## config.mk

```make
export PLATFORM = ihp-sg13g2
export DESIGN_NAME = cpu_control
export DESIGN_NICKNAME = d
export VERILOG_FILES = /design/src/rtl/cpu_control_pkg.sv /design/src/rtl/cpu_control.sv
export SDC_FILE = /design/constraint.sdc
export NUM_CORES = 1
export LEC_CHECK = 0
export ABC_AREA = 1
export BUFFER_PORTS_ARGS = -buffer_cell sg13g2_buf_2
export CAP_MARGIN = 10
export CORE_AREA = 22 22 85 88
export CTS_BUF_LIST = sg13g2_buf_2
export DETAILED_ROUTE_END_ITERATION = 8
export DIE_AREA = 0 0 107 110
export SLEW_MARGIN = 20
export SYNTH_ARGS = -nofsm -noshare
export SYNTH_HDL_FRONTEND = slang
export SYNTH_SLANG_ARGS = --single-unit
```

## constraint.sdc

```tcl
create_clock -name clk -period 0.9 [get_ports clk]
set_input_delay 0 -clock clk [delete_from_list [all_inputs] [get_ports clk]]
set_output_delay 0 -clock clk [all_outputs]
set_load 0.005 [all_outputs]
```

## src/rtl/cpu_control_pkg.sv

```systemverilog
// -----------------------------------------------------------------------------
// cpu_control_pkg
// Shared constants and types for the multicycle RISC-V main control FSM:
//   - the four supported opcode values (lw, sw, R-type, beq)
//   - the FSM state enum (4-bit encoding, unused codes recover to FETCH)
//   - ALUOp and ALUSrcB encodings driven onto the datapath
//   - a packed bundle of every control output, plus small decode helpers
// -----------------------------------------------------------------------------
package cpu_control_pkg;

  // Opcode field values, instruction[6:0]
  localparam logic [6:0] OP_LW    = 7'b0000011;
  localparam logic [6:0] OP_SW    = 7'b0100011;
  localparam logic [6:0] OP_RTYPE = 7'b0110011;
  localparam logic [6:0] OP_BEQ   = 7'b1100011;

  // Control FSM states. Codes 4'd9..4'd15 are unused and must never persist.
  typedef enum logic [3:0] {
    FETCH    = 4'd0,
    DECODE   = 4'd1,
    MEMADR   = 4'd2,
    MEMREAD  = 4'd3,
    MEMWB    = 4'd4,
    MEMWRITE = 4'd5,
    EXECUTE  = 4'd6,
    RTYPE_WB = 4'd7,
    BRANCH   = 4'd8
  } state_e;

  // ALU operation requested from the ALU decoder
  typedef enum logic [1:0] {
    ALUOP_ADD   = 2'b00,
    ALUOP_SUB   = 2'b01,
    ALUOP_FUNCT = 2'b10
  } aluop_e;

  // Second ALU operand select
  typedef enum logic [1:0] {
    SRCB_REG  = 2'b00,
    SRCB_FOUR = 2'b01,
    SRCB_IMM  = 2'b10,
    SRCB_BOFF = 2'b11
  } srcb_e;

  // Every control line driven to the datapath, in one bundle so the
  // output decode can start from an all-zero default.
  typedef struct packed {
    logic       mem_read;
    logic       alu_src_a;
    logic       i_or_d;
    logic       ir_write;
    logic [1:0] alu_src_b;
    logic [1:0] alu_op;
    logic       pc_write;
    logic       pc_source;
    logic       mem_to_reg;
    logic       reg_write;
    logic       reg_dst;
    logic       mem_write;
    logic       pc_write_cond;
  } ctrl_t;

  localparam ctrl_t CTRL_IDLE = '{
    mem_read:      1'b0,
    alu_src_a:     1'b0,
    i_or_d:        1'b0,
    ir_write:      1'b0,
    alu_src_b:     2'b00,
    alu_op:        2'b00,
    pc_write:      1'b0,
    pc_source:     1'b0,
    mem_to_reg:    1'b0,
    reg_write:     1'b0,
    reg_dst:       1'b0,
    mem_write:     1'b0,
    pc_write_cond: 1'b0
  };

  // True for the opcodes that go through the address-calculation state
  function automatic logic is_mem_op(input logic [6:0] op);
    return (op == OP_LW) || (op == OP_SW);
  endfunction

  // Next state out of DECODE for a given opcode; unsupported opcodes
  // are no-ops and go straight back to FETCH.
  function automatic state_e decode_next(input logic [6:0] op);
    state_e nxt;
    if (is_mem_op(op)) begin
      nxt = MEMADR;
    end else if (op == OP_RTYPE) begin
      nxt = EXECUTE;
    end else if (op == OP_BEQ) begin
      nxt = BRANCH;
    end else begin
      nxt = FETCH;
    end
    return nxt;
  endfunction

endpackage

```

## src/rtl/cpu_control.sv

```systemverilog
// -----------------------------------------------------------------------------
// cpu_control
// Multicycle RISC-V main control FSM (lw, sw, R-type, beq). One state per
// clock; outputs are a Moore decode of the state register and are all forced
// to 0 while rst is high.
//
// Ports
//   clk          in   system clock, rising edge
//   rst          in   synchronous active-high reset (-> FETCH)
//   OPCode[6:0]  in   instruction[6:0] from the IR, sampled leaving DECODE/MEMADR
//   MemRead      out  memory read enable
//   ALUSrcA      out  0=PC, 1=register A
//   IorD         out  memory address: 0=PC, 1=ALUOut
//   IRWrite      out  instruction register load
//   ALUSrcB[1:0] out  00=B, 01=4, 10=imm, 11=branch offset imm
//   ALUOp[1:0]   out  00=add, 01=sub/compare, 10=funct
//   PCWrite      out  unconditional PC load
//   PCSource     out  0=ALU result, 1=ALUOut
//   MemToReg     out  0=ALUOut, 1=MDR
//   RegWrite     out  register file write enable
//   RegDst       out  0=lw rd path, 1=R-type rd path
//   MemWrite     out  memory write enable
//   PCWriteCond  out  PC load qualified by ALU zero
// -----------------------------------------------------------------------------
module cpu_control
  import cpu_control_pkg::*;
(
  input  logic       clk,
  input  logic       rst,
  input  logic [6:0] OPCode,
  output logic       MemRead,
  output logic       ALUSrcA,
  output logic       IorD,
  output logic       IRWrite,
  output logic [1:0] ALUSrcB,
  output logic [1:0] ALUOp,
  output logic       PCWrite,
  output logic       PCSource,
  output logic       MemToReg,
  output logic       RegWrite,
  output logic       RegDst,
  output logic       MemWrite,
  output logic       PCWriteCond
);

  state_e state_q;
  state_e state_d;
  ctrl_t  ctrl_s;

  // State register with synchronous reset to FETCH
  always_ff @(posedge clk) begin
    if (rst) begin
      state_q <= FETCH;
    end else begin
      state_q <= state_d;
    end
  end

  // Next-state logic; OPCode is only consulted leaving DECODE and MEMADR
  always_comb begin
    state_d = FETCH;
    case (state_q)
      FETCH:    state_d = DECODE;
      DECODE:   state_d = decode_next(OPCode);
      MEMADR: begin
        // The IR is stable, but guard against anything other than lw/sw
        // so the FSM can never stall in an address state.
        if (OPCode == OP_LW) begin
          state_d = MEMREAD;
        end else if (OPCode == OP_SW) begin
          state_d = MEMWRITE;
        end else begin
          state_d = FETCH;
        end
      end
      MEMREAD:  state_d = MEMWB;
      MEMWB:    state_d = FETCH;
      MEMWRITE: state_d = FETCH;
      EXECUTE:  state_d = RTYPE_WB;
      RTYPE_WB: state_d = FETCH;
      BRANCH:   state_d = FETCH;
      default:  state_d = FETCH;  // unused encodings recover
    endcase
  end

  // Moore output decode; reset overrides the state so the datapath sees
  // no enables while rst is held, even before the first clock edge.
  always_comb begin
    ctrl_s = CTRL_IDLE;
    if (rst) begin
      ctrl_s = CTRL_IDLE;
    end else begin
      case (state_q)
        FETCH: begin
          ctrl_s.mem_read  = 1'b1;
          ctrl_s.i_or_d    = 1'b0;
          ctrl_s.ir_write  = 1'b1;
          ctrl_s.alu_src_a = 1'b0;
          ctrl_s.alu_src_b = SRCB_FOUR;
          ctrl_s.alu_op    = ALUOP_ADD;
          ctrl_s.pc_write  = 1'b1;
          ctrl_s.pc_source = 1'b0;
        end
        DECODE: begin
          // Speculatively compute the branch target into ALUOut
          ctrl_s.alu_src_a = 1'b0;
          ctrl_s.alu_src_b = SRCB_BOFF;
          ctrl_s.alu_op    = ALUOP_ADD;
        end
        MEMADR: begin
          ctrl_s.alu_src_a = 1'b1;
          ctrl_s.alu_src_b = SRCB_IMM;
          ctrl_s.alu_op    = ALUOP_ADD;
        end
        MEMREAD: begin
          ctrl_s.mem_read = 1'b1;
          ctrl_s.i_or_d   = 1'b1;
        end
        MEMWB: begin
          ctrl_s.reg_write  = 1'b1;
          ctrl_s.mem_to_reg = 1'b1;
          ctrl_s.reg_dst    = 1'b0;
        end
        MEMWRITE: begin
          ctrl_s.mem_write = 1'b1;
          ctrl_s.i_or_d    = 1'b1;
        end
        EXECUTE: begin
          ctrl_s.alu_src_a = 1'b1;
          ctrl_s.alu_src_b = SRCB_REG;
          ctrl_s.alu_op    = ALUOP_FUNCT;
        end
        RTYPE_WB: begin
          ctrl_s.reg_write  = 1'b1;
          ctrl_s.reg_dst    = 1'b1;
          ctrl_s.mem_to_reg = 1'b0;
        end
        BRANCH: begin
          ctrl_s.alu_src_a     = 1'b1;
          ctrl_s.alu_src_b     = SRCB_REG;
          ctrl_s.alu_op        = ALUOP_SUB;
          ctrl_s.pc_write_cond = 1'b1;
          ctrl_s.pc_source     = 1'b1;
        end
        default: begin
          ctrl_s = CTRL_IDLE;
        end
      endcase
    end
  end

  assign MemRead     = ctrl_s.mem_read;
  assign ALUSrcA     = ctrl_s.alu_src_a;
  assign IorD        = ctrl_s.i_or_d;
  assign IRWrite     = ctrl_s.ir_write;
  assign ALUSrcB     = ctrl_s.alu_src_b;
  assign ALUOp       = ctrl_s.alu_op;
  assign PCWrite     = ctrl_s.pc_write;
  assign PCSource    = ctrl_s.pc_source;
  assign MemToReg    = ctrl_s.mem_to_reg;
  assign RegWrite    = ctrl_s.reg_write;
  assign RegDst      = ctrl_s.reg_dst;
  assign MemWrite    = ctrl_s.mem_write;
  assign PCWriteCond = ctrl_s.pc_write_cond;

endmodule

```

==> results of run 1 <==
==> area by class of cell <==
type | count | share of cell area [%]
multi-input cells | 47 | 41.7
repair buffers | 31 | 25.8
flip-flops and latches | 4 | 18.8
inverters | 15 | 8.45
tie cells | 4 | 2.70
clock buffers | 3 | 2.53
==> how the worst max path moves through the flow <==
stage | to | depth (start not counted) | startpoint
6_report | state_q[2] | 6 | state_q[3]
5_1_grt | IorD | 7 | state_q[2]
4_1_cts | IorD | 6 | state_q[3]
3_5_place_dp | state_q[3] | 5 | state_q[3]
3_3_place_gp | state_q[3] | 5 | state_q[3]
2_1_floorplan | state_q[3] | 5 | state_q[3]
==> repair_timing <==
| item | 4_1_cts | 5_1_grt |
|---|---|---|
| pin swaps | 0 | 8 |
| hold buffers | 0 | 1 |
| cloned | 0 | 0 |
| gates resized for setup | 1 | 8 |
| endpoints found under the hold margin | 0 | 1 |
| setup buffers | 0 | 7 |
| endpoints found under the setup margin | 1 | 9 |
==> stage by stage <==
stage,hold slack [ns],cell area (sq um)
after floorplan,0.0422,764
after global placement,0.148,951
final,0.0373,1070
after global routing,0.0389,1070
after detailed placement,0.150,951
after CTS,0.00499,985
==> routing by layer <==
| metal | routed length [um] | vias up |
|---|---|---|
| Metal5 | 0 | - |
| Metal1 | - | 278 |
| Metal2 | 884 | 217 |
| Metal3 | 1120 | 0 |
| Metal4 | 0 | 0 |
==> placed cells by master (no fill, tap or decap) <==
cell           synthesis  final
a21oi_1                4      4
and2_1                 1      1
buf_1                  3      6
buf_2                  0     27
dfrbpq_1               4      1
dfrbpq_2               0      3
dlygate4sd3_1          0      1
inv_1                 12     10
inv_2                  3      5
nand2_1                7      7
nand2_2                1      1
nand2b_1               2      2
nand3_1                3      3
nand4_1                1      1
nor2_1                13     10
nor2_2                 5      8
nor2b_1                1      1
nor3_1                 3      2
nor3_2                 2      3
nor4_2                 1      1
o21ai_1                2      2
or2_1                  1      1
tiehi                  1      4
==> cell families after synthesis <==
family | after synthesis
flops | 4
buf+inv | 18
compound gates | 6
simple gates | 41
other cells | 1
==> tightest hold or removal path, cell delays in order <==
cell     delay, ns
buf_2         0.06
nand3_1       0.04
nor4_2        0.04
==> report_power, final <==
group	switching, uW	internal [uW]	total (uW)
Clock	43.1	64.9	108
Sequential	3.12	245	248
Combinational	35.5	30.9	66.4
Total	81.7	341	423
==> results_dict.tcl, run 1 <==
set metrics [dict create \
    multi_input_area_sq_um 448 \
    die_y_um 110 \
    cts_buffers 3 \
    clk_latency_ns 0.14 \
    antenna_found_initial 0 \
    timing.rr.end "state_q[2]" \
    taps 0 \
    yosys.area_share.xor_xnor_pct 0 \
    period_minus_slack_ns 0.840 \
    r2r_cells 6 \
    seq_area_sq_um 201 \
    setup_ws_ns 0.0602 \
    drt_iter0_markers 15 \
    hp-class "in -> reg" \
    cts_sinks 4 \
    synth_comb_area_leader "simple AND/OR/NAND/NOR gates" \
    fin_cells 104 \
    clock_path_buffers 2 \
    ys_top_cells_by_area "dfrbpq_1 26%, nor2_1 13%, inv_1 8.8%, nor2_2 7.3%, nand2_1 6.8%" \
    diodes 0 \
    grt_usage_pct 2.31 \
    grt_pass1_vias 477 \
    synth_mux_area_share_pct 0 \
    post-place-ws_ns 0.0707 \
    coreArea_sq_um 4040 \
    drv_fanout 0 \
    cts_tree "done" \
    synthSimpleGateAreaFrac_pct 50.6 \
    worstSetupPathType "reg -> reg" \
    relSlewSlack_pct 95.2 \
    largest_register_ffs 4 \
    cp-start-kind "register" \
    setup_tns_ns 0 \
    gr-usage-metal3_pct 4.11 \
    grt_pass1_wl_um 2900 \
    drc 0 \
    syn_area_sq_um 742 \
    synth.avg_cell_area_sq_um 10.6 \
    syn_inst 70 \
    fin_crit_sh_pct 93.3 \
    final_core_util_pct 26.6 \
    io_pins 24 \
    post_drt_via_cell_ratio 4.76 \
    synth_top_cell_area_share_pct 26.4 \
    use_metal4_pct 0 \
    ff2ff_setup_slack_ns 0.06 \
    p_leak_uw 0.188 \
    first_pass_iters 2 \
    worstPathRequired_ns 0.92 \
    rsz0062_at_grt "yes" \
    ant_nets 0 \
    holdPathStages 3 \
    die_area_sq_um 11800 \
    wl_per_cell_um 19.2 \
    grt.busiest_layer "Metal2" \
    yosysSeqAreaShare_pct 26.4 \
    synth_top_cell_by_area "dfrbpq_1" \
    synth_ff_type "dfrbpq_1" \
    yosysUniqueCellTypes 20 \
    io_buffers 23 \
    hpwl_um 1690 \
    regMostFlops "state_q" \
    grt_overflow 0 \
    critPathArrivalTime_ns 0.86 \
    initial_core_util_pct 18.4 \
    wirelength_um 2000 \
    fp-row-count 17 \
    finalPower_uw 423 \
    crit_fanout 4 \
    grt_start_max_net_pins 6 \
    min_to "state_q[3]" \
    vdd_drop_max_v 0.00117 \
    clockRootBuffer "buf_2" \
    drv_cap 0 \
    synth_commonest_cells "13 x nor2_1, 12 x inv_1, 7 x nand2_1" \
    dpl.cell_count 93 \
    ys_ff_latch 4 \
    timing.fmax_mhz 1190 \
    finalMaxSlewViolations 0 \
    timing.critical_path.buf_inv 1 \
    fill_cells 298 \
    nNetsFinal 115 \
    cp_top_family "simple AND/OR/NAND/NOR gates" \
    worstPathCellList "nor2_2 -> buf_1 -> nand2_1 -> nor3_1 -> nor2_1 -> nor2b_1" \
    max_stage_delay_ns 0.20 \
    synth_compound_area_share_pct 7.33 \
    area_delta_synth_final_pct 44.7 \
    die_w_um 107 \
    vias 495 \
    h-tree-depth 1 \
    reg2reg_from "state_q[3]" \
    cp_slowest_cell "dfrbpq_2" \
    hold_viol 0 \
    yosys_warnings 1 \
    powerDensity_nw_per_um2 393 \
    tightest_slew_ns 0.120 \
    synth_most_common_cell "nor2_1" \
    reg_top3 "state_q: 4 flops" \
    place.gp.congestion 0.548 \
    status "finished, final reports clean" \
    clock_skew_ns 0.00326 \
    globalRoutemetal2Util_pct 5.23 \
    clkTransAtPathRegs_ns 0.03 \
    min_from "OPCode[6]" \
    finalSetupViolations 0 \
    drive_above_1_share_pct 46.2 \
    end_kind "register" \
]
(Power assumes the default switching activity.)
==> run 2: changes to the inputs <==
--- a/config.mk
+++ b/config.mk
@@ -5,13 +5,13 @@
 export SDC_FILE = /design/constraint.sdc
 export NUM_CORES = 1
 export LEC_CHECK = 0
-export ABC_AREA = 1
 export BUFFER_PORTS_ARGS = -buffer_cell sg13g2_buf_2
 export CAP_MARGIN = 10
 export CORE_AREA = 22 22 85 88
 export CTS_BUF_LIST = sg13g2_buf_2
 export DETAILED_ROUTE_END_ITERATION = 8
 export DIE_AREA = 0 0 107 110
+export GPL_ROUTABILITY_DRIVEN = 0
 export SLEW_MARGIN = 20
 export SYNTH_ARGS = -nofsm -noshare
 export SYNTH_HDL_FRONTEND = slang
==> run 2 against run 1 <==
Synthesized area is 1.7% lower. Via count is 3.0% higher. Die area stayed put. Critical endpoint is now state_q[1].
==> results_dict.tcl, run 2 <==
set metrics [dict create \
    clockRootBuffer "buf_2" \
    period_minus_slack_ns 0.872 \
    relSlewSlack_pct 92.4 \
    hpwl_um 1790 \
    most-common-layout-cells "27 x buf_2, 8 x nor2_1, 6 x buf_1, 5 x nand2_1" \
    hold_viol 0 \
    sw_frac_of_total_pct 21.3 \
    wirelength_um 2240 \
    vias 510 \
    cp-start-kind "register" \
    multi_input_area_sq_um 519 \
    cts_buffers 3 \
    yosys_warnings 1 \
    setup_ws_ns 0.0277 \
    syn_area_sq_um 729 \
    grt_pass1_wl_um 3150 \
    min_from "OPCode[5]" \
    io_pins 24 \
    nNetsFinal 104 \
    ys_ff_latch 4 \
    pwr-share-seq_pct 57.3 \
    synth_ff_type "dfrbpq_1" \
    yosysSeqAreaShare_pct 26.9 \
    p_leak_uw 0.187 \
    drt_iter0_markers 11 \
    ys_top_cells_by_area "dfrbpq_1 27%, nor2_1 9.0%, nor3_1 7.5%, nand2_1 7.0%, a21oi_1 5.0%" \
    synth_most_common_cell "nor2_1" \
    grt_pass1_vias 517 \
    switching_power_uw 92.2 \
    cp_slowest_cell "dfrbpq_2" \
    powerDensity_nw_per_um2 408 \
    clk_latency_ns 0.14 \
    die_y_um 110 \
    synth_mux_area_share_pct 2.49 \
    timing.rr.end "state_q[1]" \
    r2r_cells 4 \
    dpl.cell_count 87 \
    drive_above_1_share_pct 46.2 \
    holdPathStages 3 \
    clkTransAtPathRegs_ns 0.04 \
    regMostFlops "state_q" \
    largest_register_ffs 4 \
    die_w_um 107 \
    setup_tns_ns 0 \
    timing.fmax_mhz 1150 \
    area_delta_synth_final_pct 45.8 \
    fill_cells 307 \
    drv_cap 0 \
    worstPathCellList "or3_1 -> nor4_2 -> a22oi_1 -> a21oi_1" \
    grt_overflow 0 \
    end_kind "register" \
    critPathArrivalTime_ns 0.89 \
    yosysUniqueCellTypes 24 \
    min_to "state_q[3]" \
    holdBufCountCts 0 \
    synth_top_cell_area_share_pct 26.9 \
    cts_sinks 4 \
    grt_usage_pct 2.55 \
    initial_core_util_pct 18.1 \
    p_int_uw 341 \
    finalSetupViolations 0 \
    clock_skew_ns 0.00702 \
    seq_area_sq_um 201 \
    post-place-ws_ns 0.0563 \
    vdd_drop_max_v 0.00546 \
    worstSetupPathType "reg -> reg" \
    reg_top3 "state_q: 4 flops" \
    worstPathRequired_ns 0.92 \
    status "finished, final reports clean" \
    first_pass_iters 3 \
    antenna_found_initial 0 \
    post_drt_via_cell_ratio 5.48 \
    rsz0062_at_grt "yes" \
    crit_fanout 3 \
    cts_tree "done" \
    diodes 0 \
    synthSimpleGateAreaFrac_pct 49.3 \
    synth_comb_area_leader "simple AND/OR/NAND/NOR gates" \
    synth_top_cell_by_area "dfrbpq_1" \
    syn_inst 61 \
    grt_start_max_net_pins 9 \
    taps 0 \
    wl_per_cell_um 24.1 \
    final_common_cell "buf_2" \
    tightest_slew_ns 0.192 \
    clock_path_buffers 2 \
    pwr-share-comb_pct 15.3 \
    reg2reg_from "state_q[2]" \
    hp-class "in -> reg" \
    fin_cells 93 \
    clockPowerShare_pct 27.5 \
    yosys.area_share.xor_xnor_pct 0 \
    fp-row-count 17 \
    synth_commonest_cells "9 x nor2_1, 7 x nand2_1, 6 x nor3_1" \
    drv_fanout 0 \
    h-tree-depth 1 \
    drc 0 \
    ant_nets 0 \
    ff2ff_setup_slack_ns 0.03 \
    synth.avg_cell_area_sq_um 12.0 \
    io_buffers 23 \
    finalMaxSlewViolations 0 \
    synth_compound_area_share_pct 10.7 \
    die_area_sq_um 11800 \
    coreArea_sq_um 4040 \
    max_stage_delay_ns 0.19 \
    fin_crit_sh_pct 96.9 \
]
## run 2: timing repair
action | in CTS | in global routing
setup buffers | 0 | 3
gates resized for setup | 5 | 11
endpoints found under the setup margin | 5 | 11
pin swaps | 1 | 0
gates cloned | 0 | 0
hold endpoints to repair | 0 | 0
## run 2: power groups by stage
| stage | Combinational (uW) | Clock (uW) | Sequential (uW) |
|---|---|---|---|
| floorplan | 36.2 | 0 | 248 |
| global placement | 60.5 | 0 | 249 |
| detailed placement | 61.7 | 0 | 249 |
| CTS | 63.1 | 122 | 247 |
| global route | 73.5 | 132 | 249 |
| finish | 66.3 | 119 | 248 |
## run 2: worst max path at each step
stage / from / to / slack, ns / depth (start not counted)
2_1_floorplan: state_q[2] / state_q[1] / 0.10 / 4
3_3_place_gp: state_q[2] / state_q[1] / 0.1 / 4
3_5_place_dp: state_q[2] / state_q[2] / 0.06 / 4
4_1_cts: state_q[3] / ALUSrcA / 0.02 / 5
5_1_grt: state_q[3] / PCSource / -0.02 / 5
6_report: state_q[2] / state_q[1] / 0.03 / 4
## run 2: cells by family (layout without fill, tap and decap cells)
logic type	Yosys count	after routing
flip-flops	4	4
buffers and inverters	7	36
AO/OA/AOI/OAI	8	8
other	1	4
AND/OR/NAND/NOR	40	40
multiplexers	1	1
## run 2: metrics by stage
step | area (sq um) | hold WS (ns) | power (uW) | utilization, %
after detailed placement | 936 | 0.192 | 311 | 23.2
after floorplan | 751 | 0.0287 | 284 | -
after CTS | 985 | 0.0411 | 432 | 24.4
after global placement | 936 | 0.188 | 309 | 23.2
final | 1060 | 0.0445 | 434 | 26.3
after global routing | 1060 | 0.0635 | 454 | 26.3
## run 2: final cells by class
class	count	area share, %
Sequential cell	4	18.9
Tie cell	4	2.73
Timing Repair Buffer	31	25.9
Inverter	2	1.02
Multi-Input combinational cell	49	48.8
Clock buffer	3	2.56
## run 2: layer usage
layer,up-vias,global-route usage [%],wire [um]
Metal5,-,0,0
Metal4,0,0,53
Metal3,16,3.57,970
Metal2,227,7.03,1220
Metal1,267,-,-
## run 2: critical path, delay by kind of cell, from the launching register on
| kind | cells | cell delay [ns] |
|---|---|---|
| AND/OR/NAND/NOR | 2 | 0.34 |
| AO/OA/AOI/OAI | 2 | 0.22 |
| flip-flops | 1 | 0.19 |
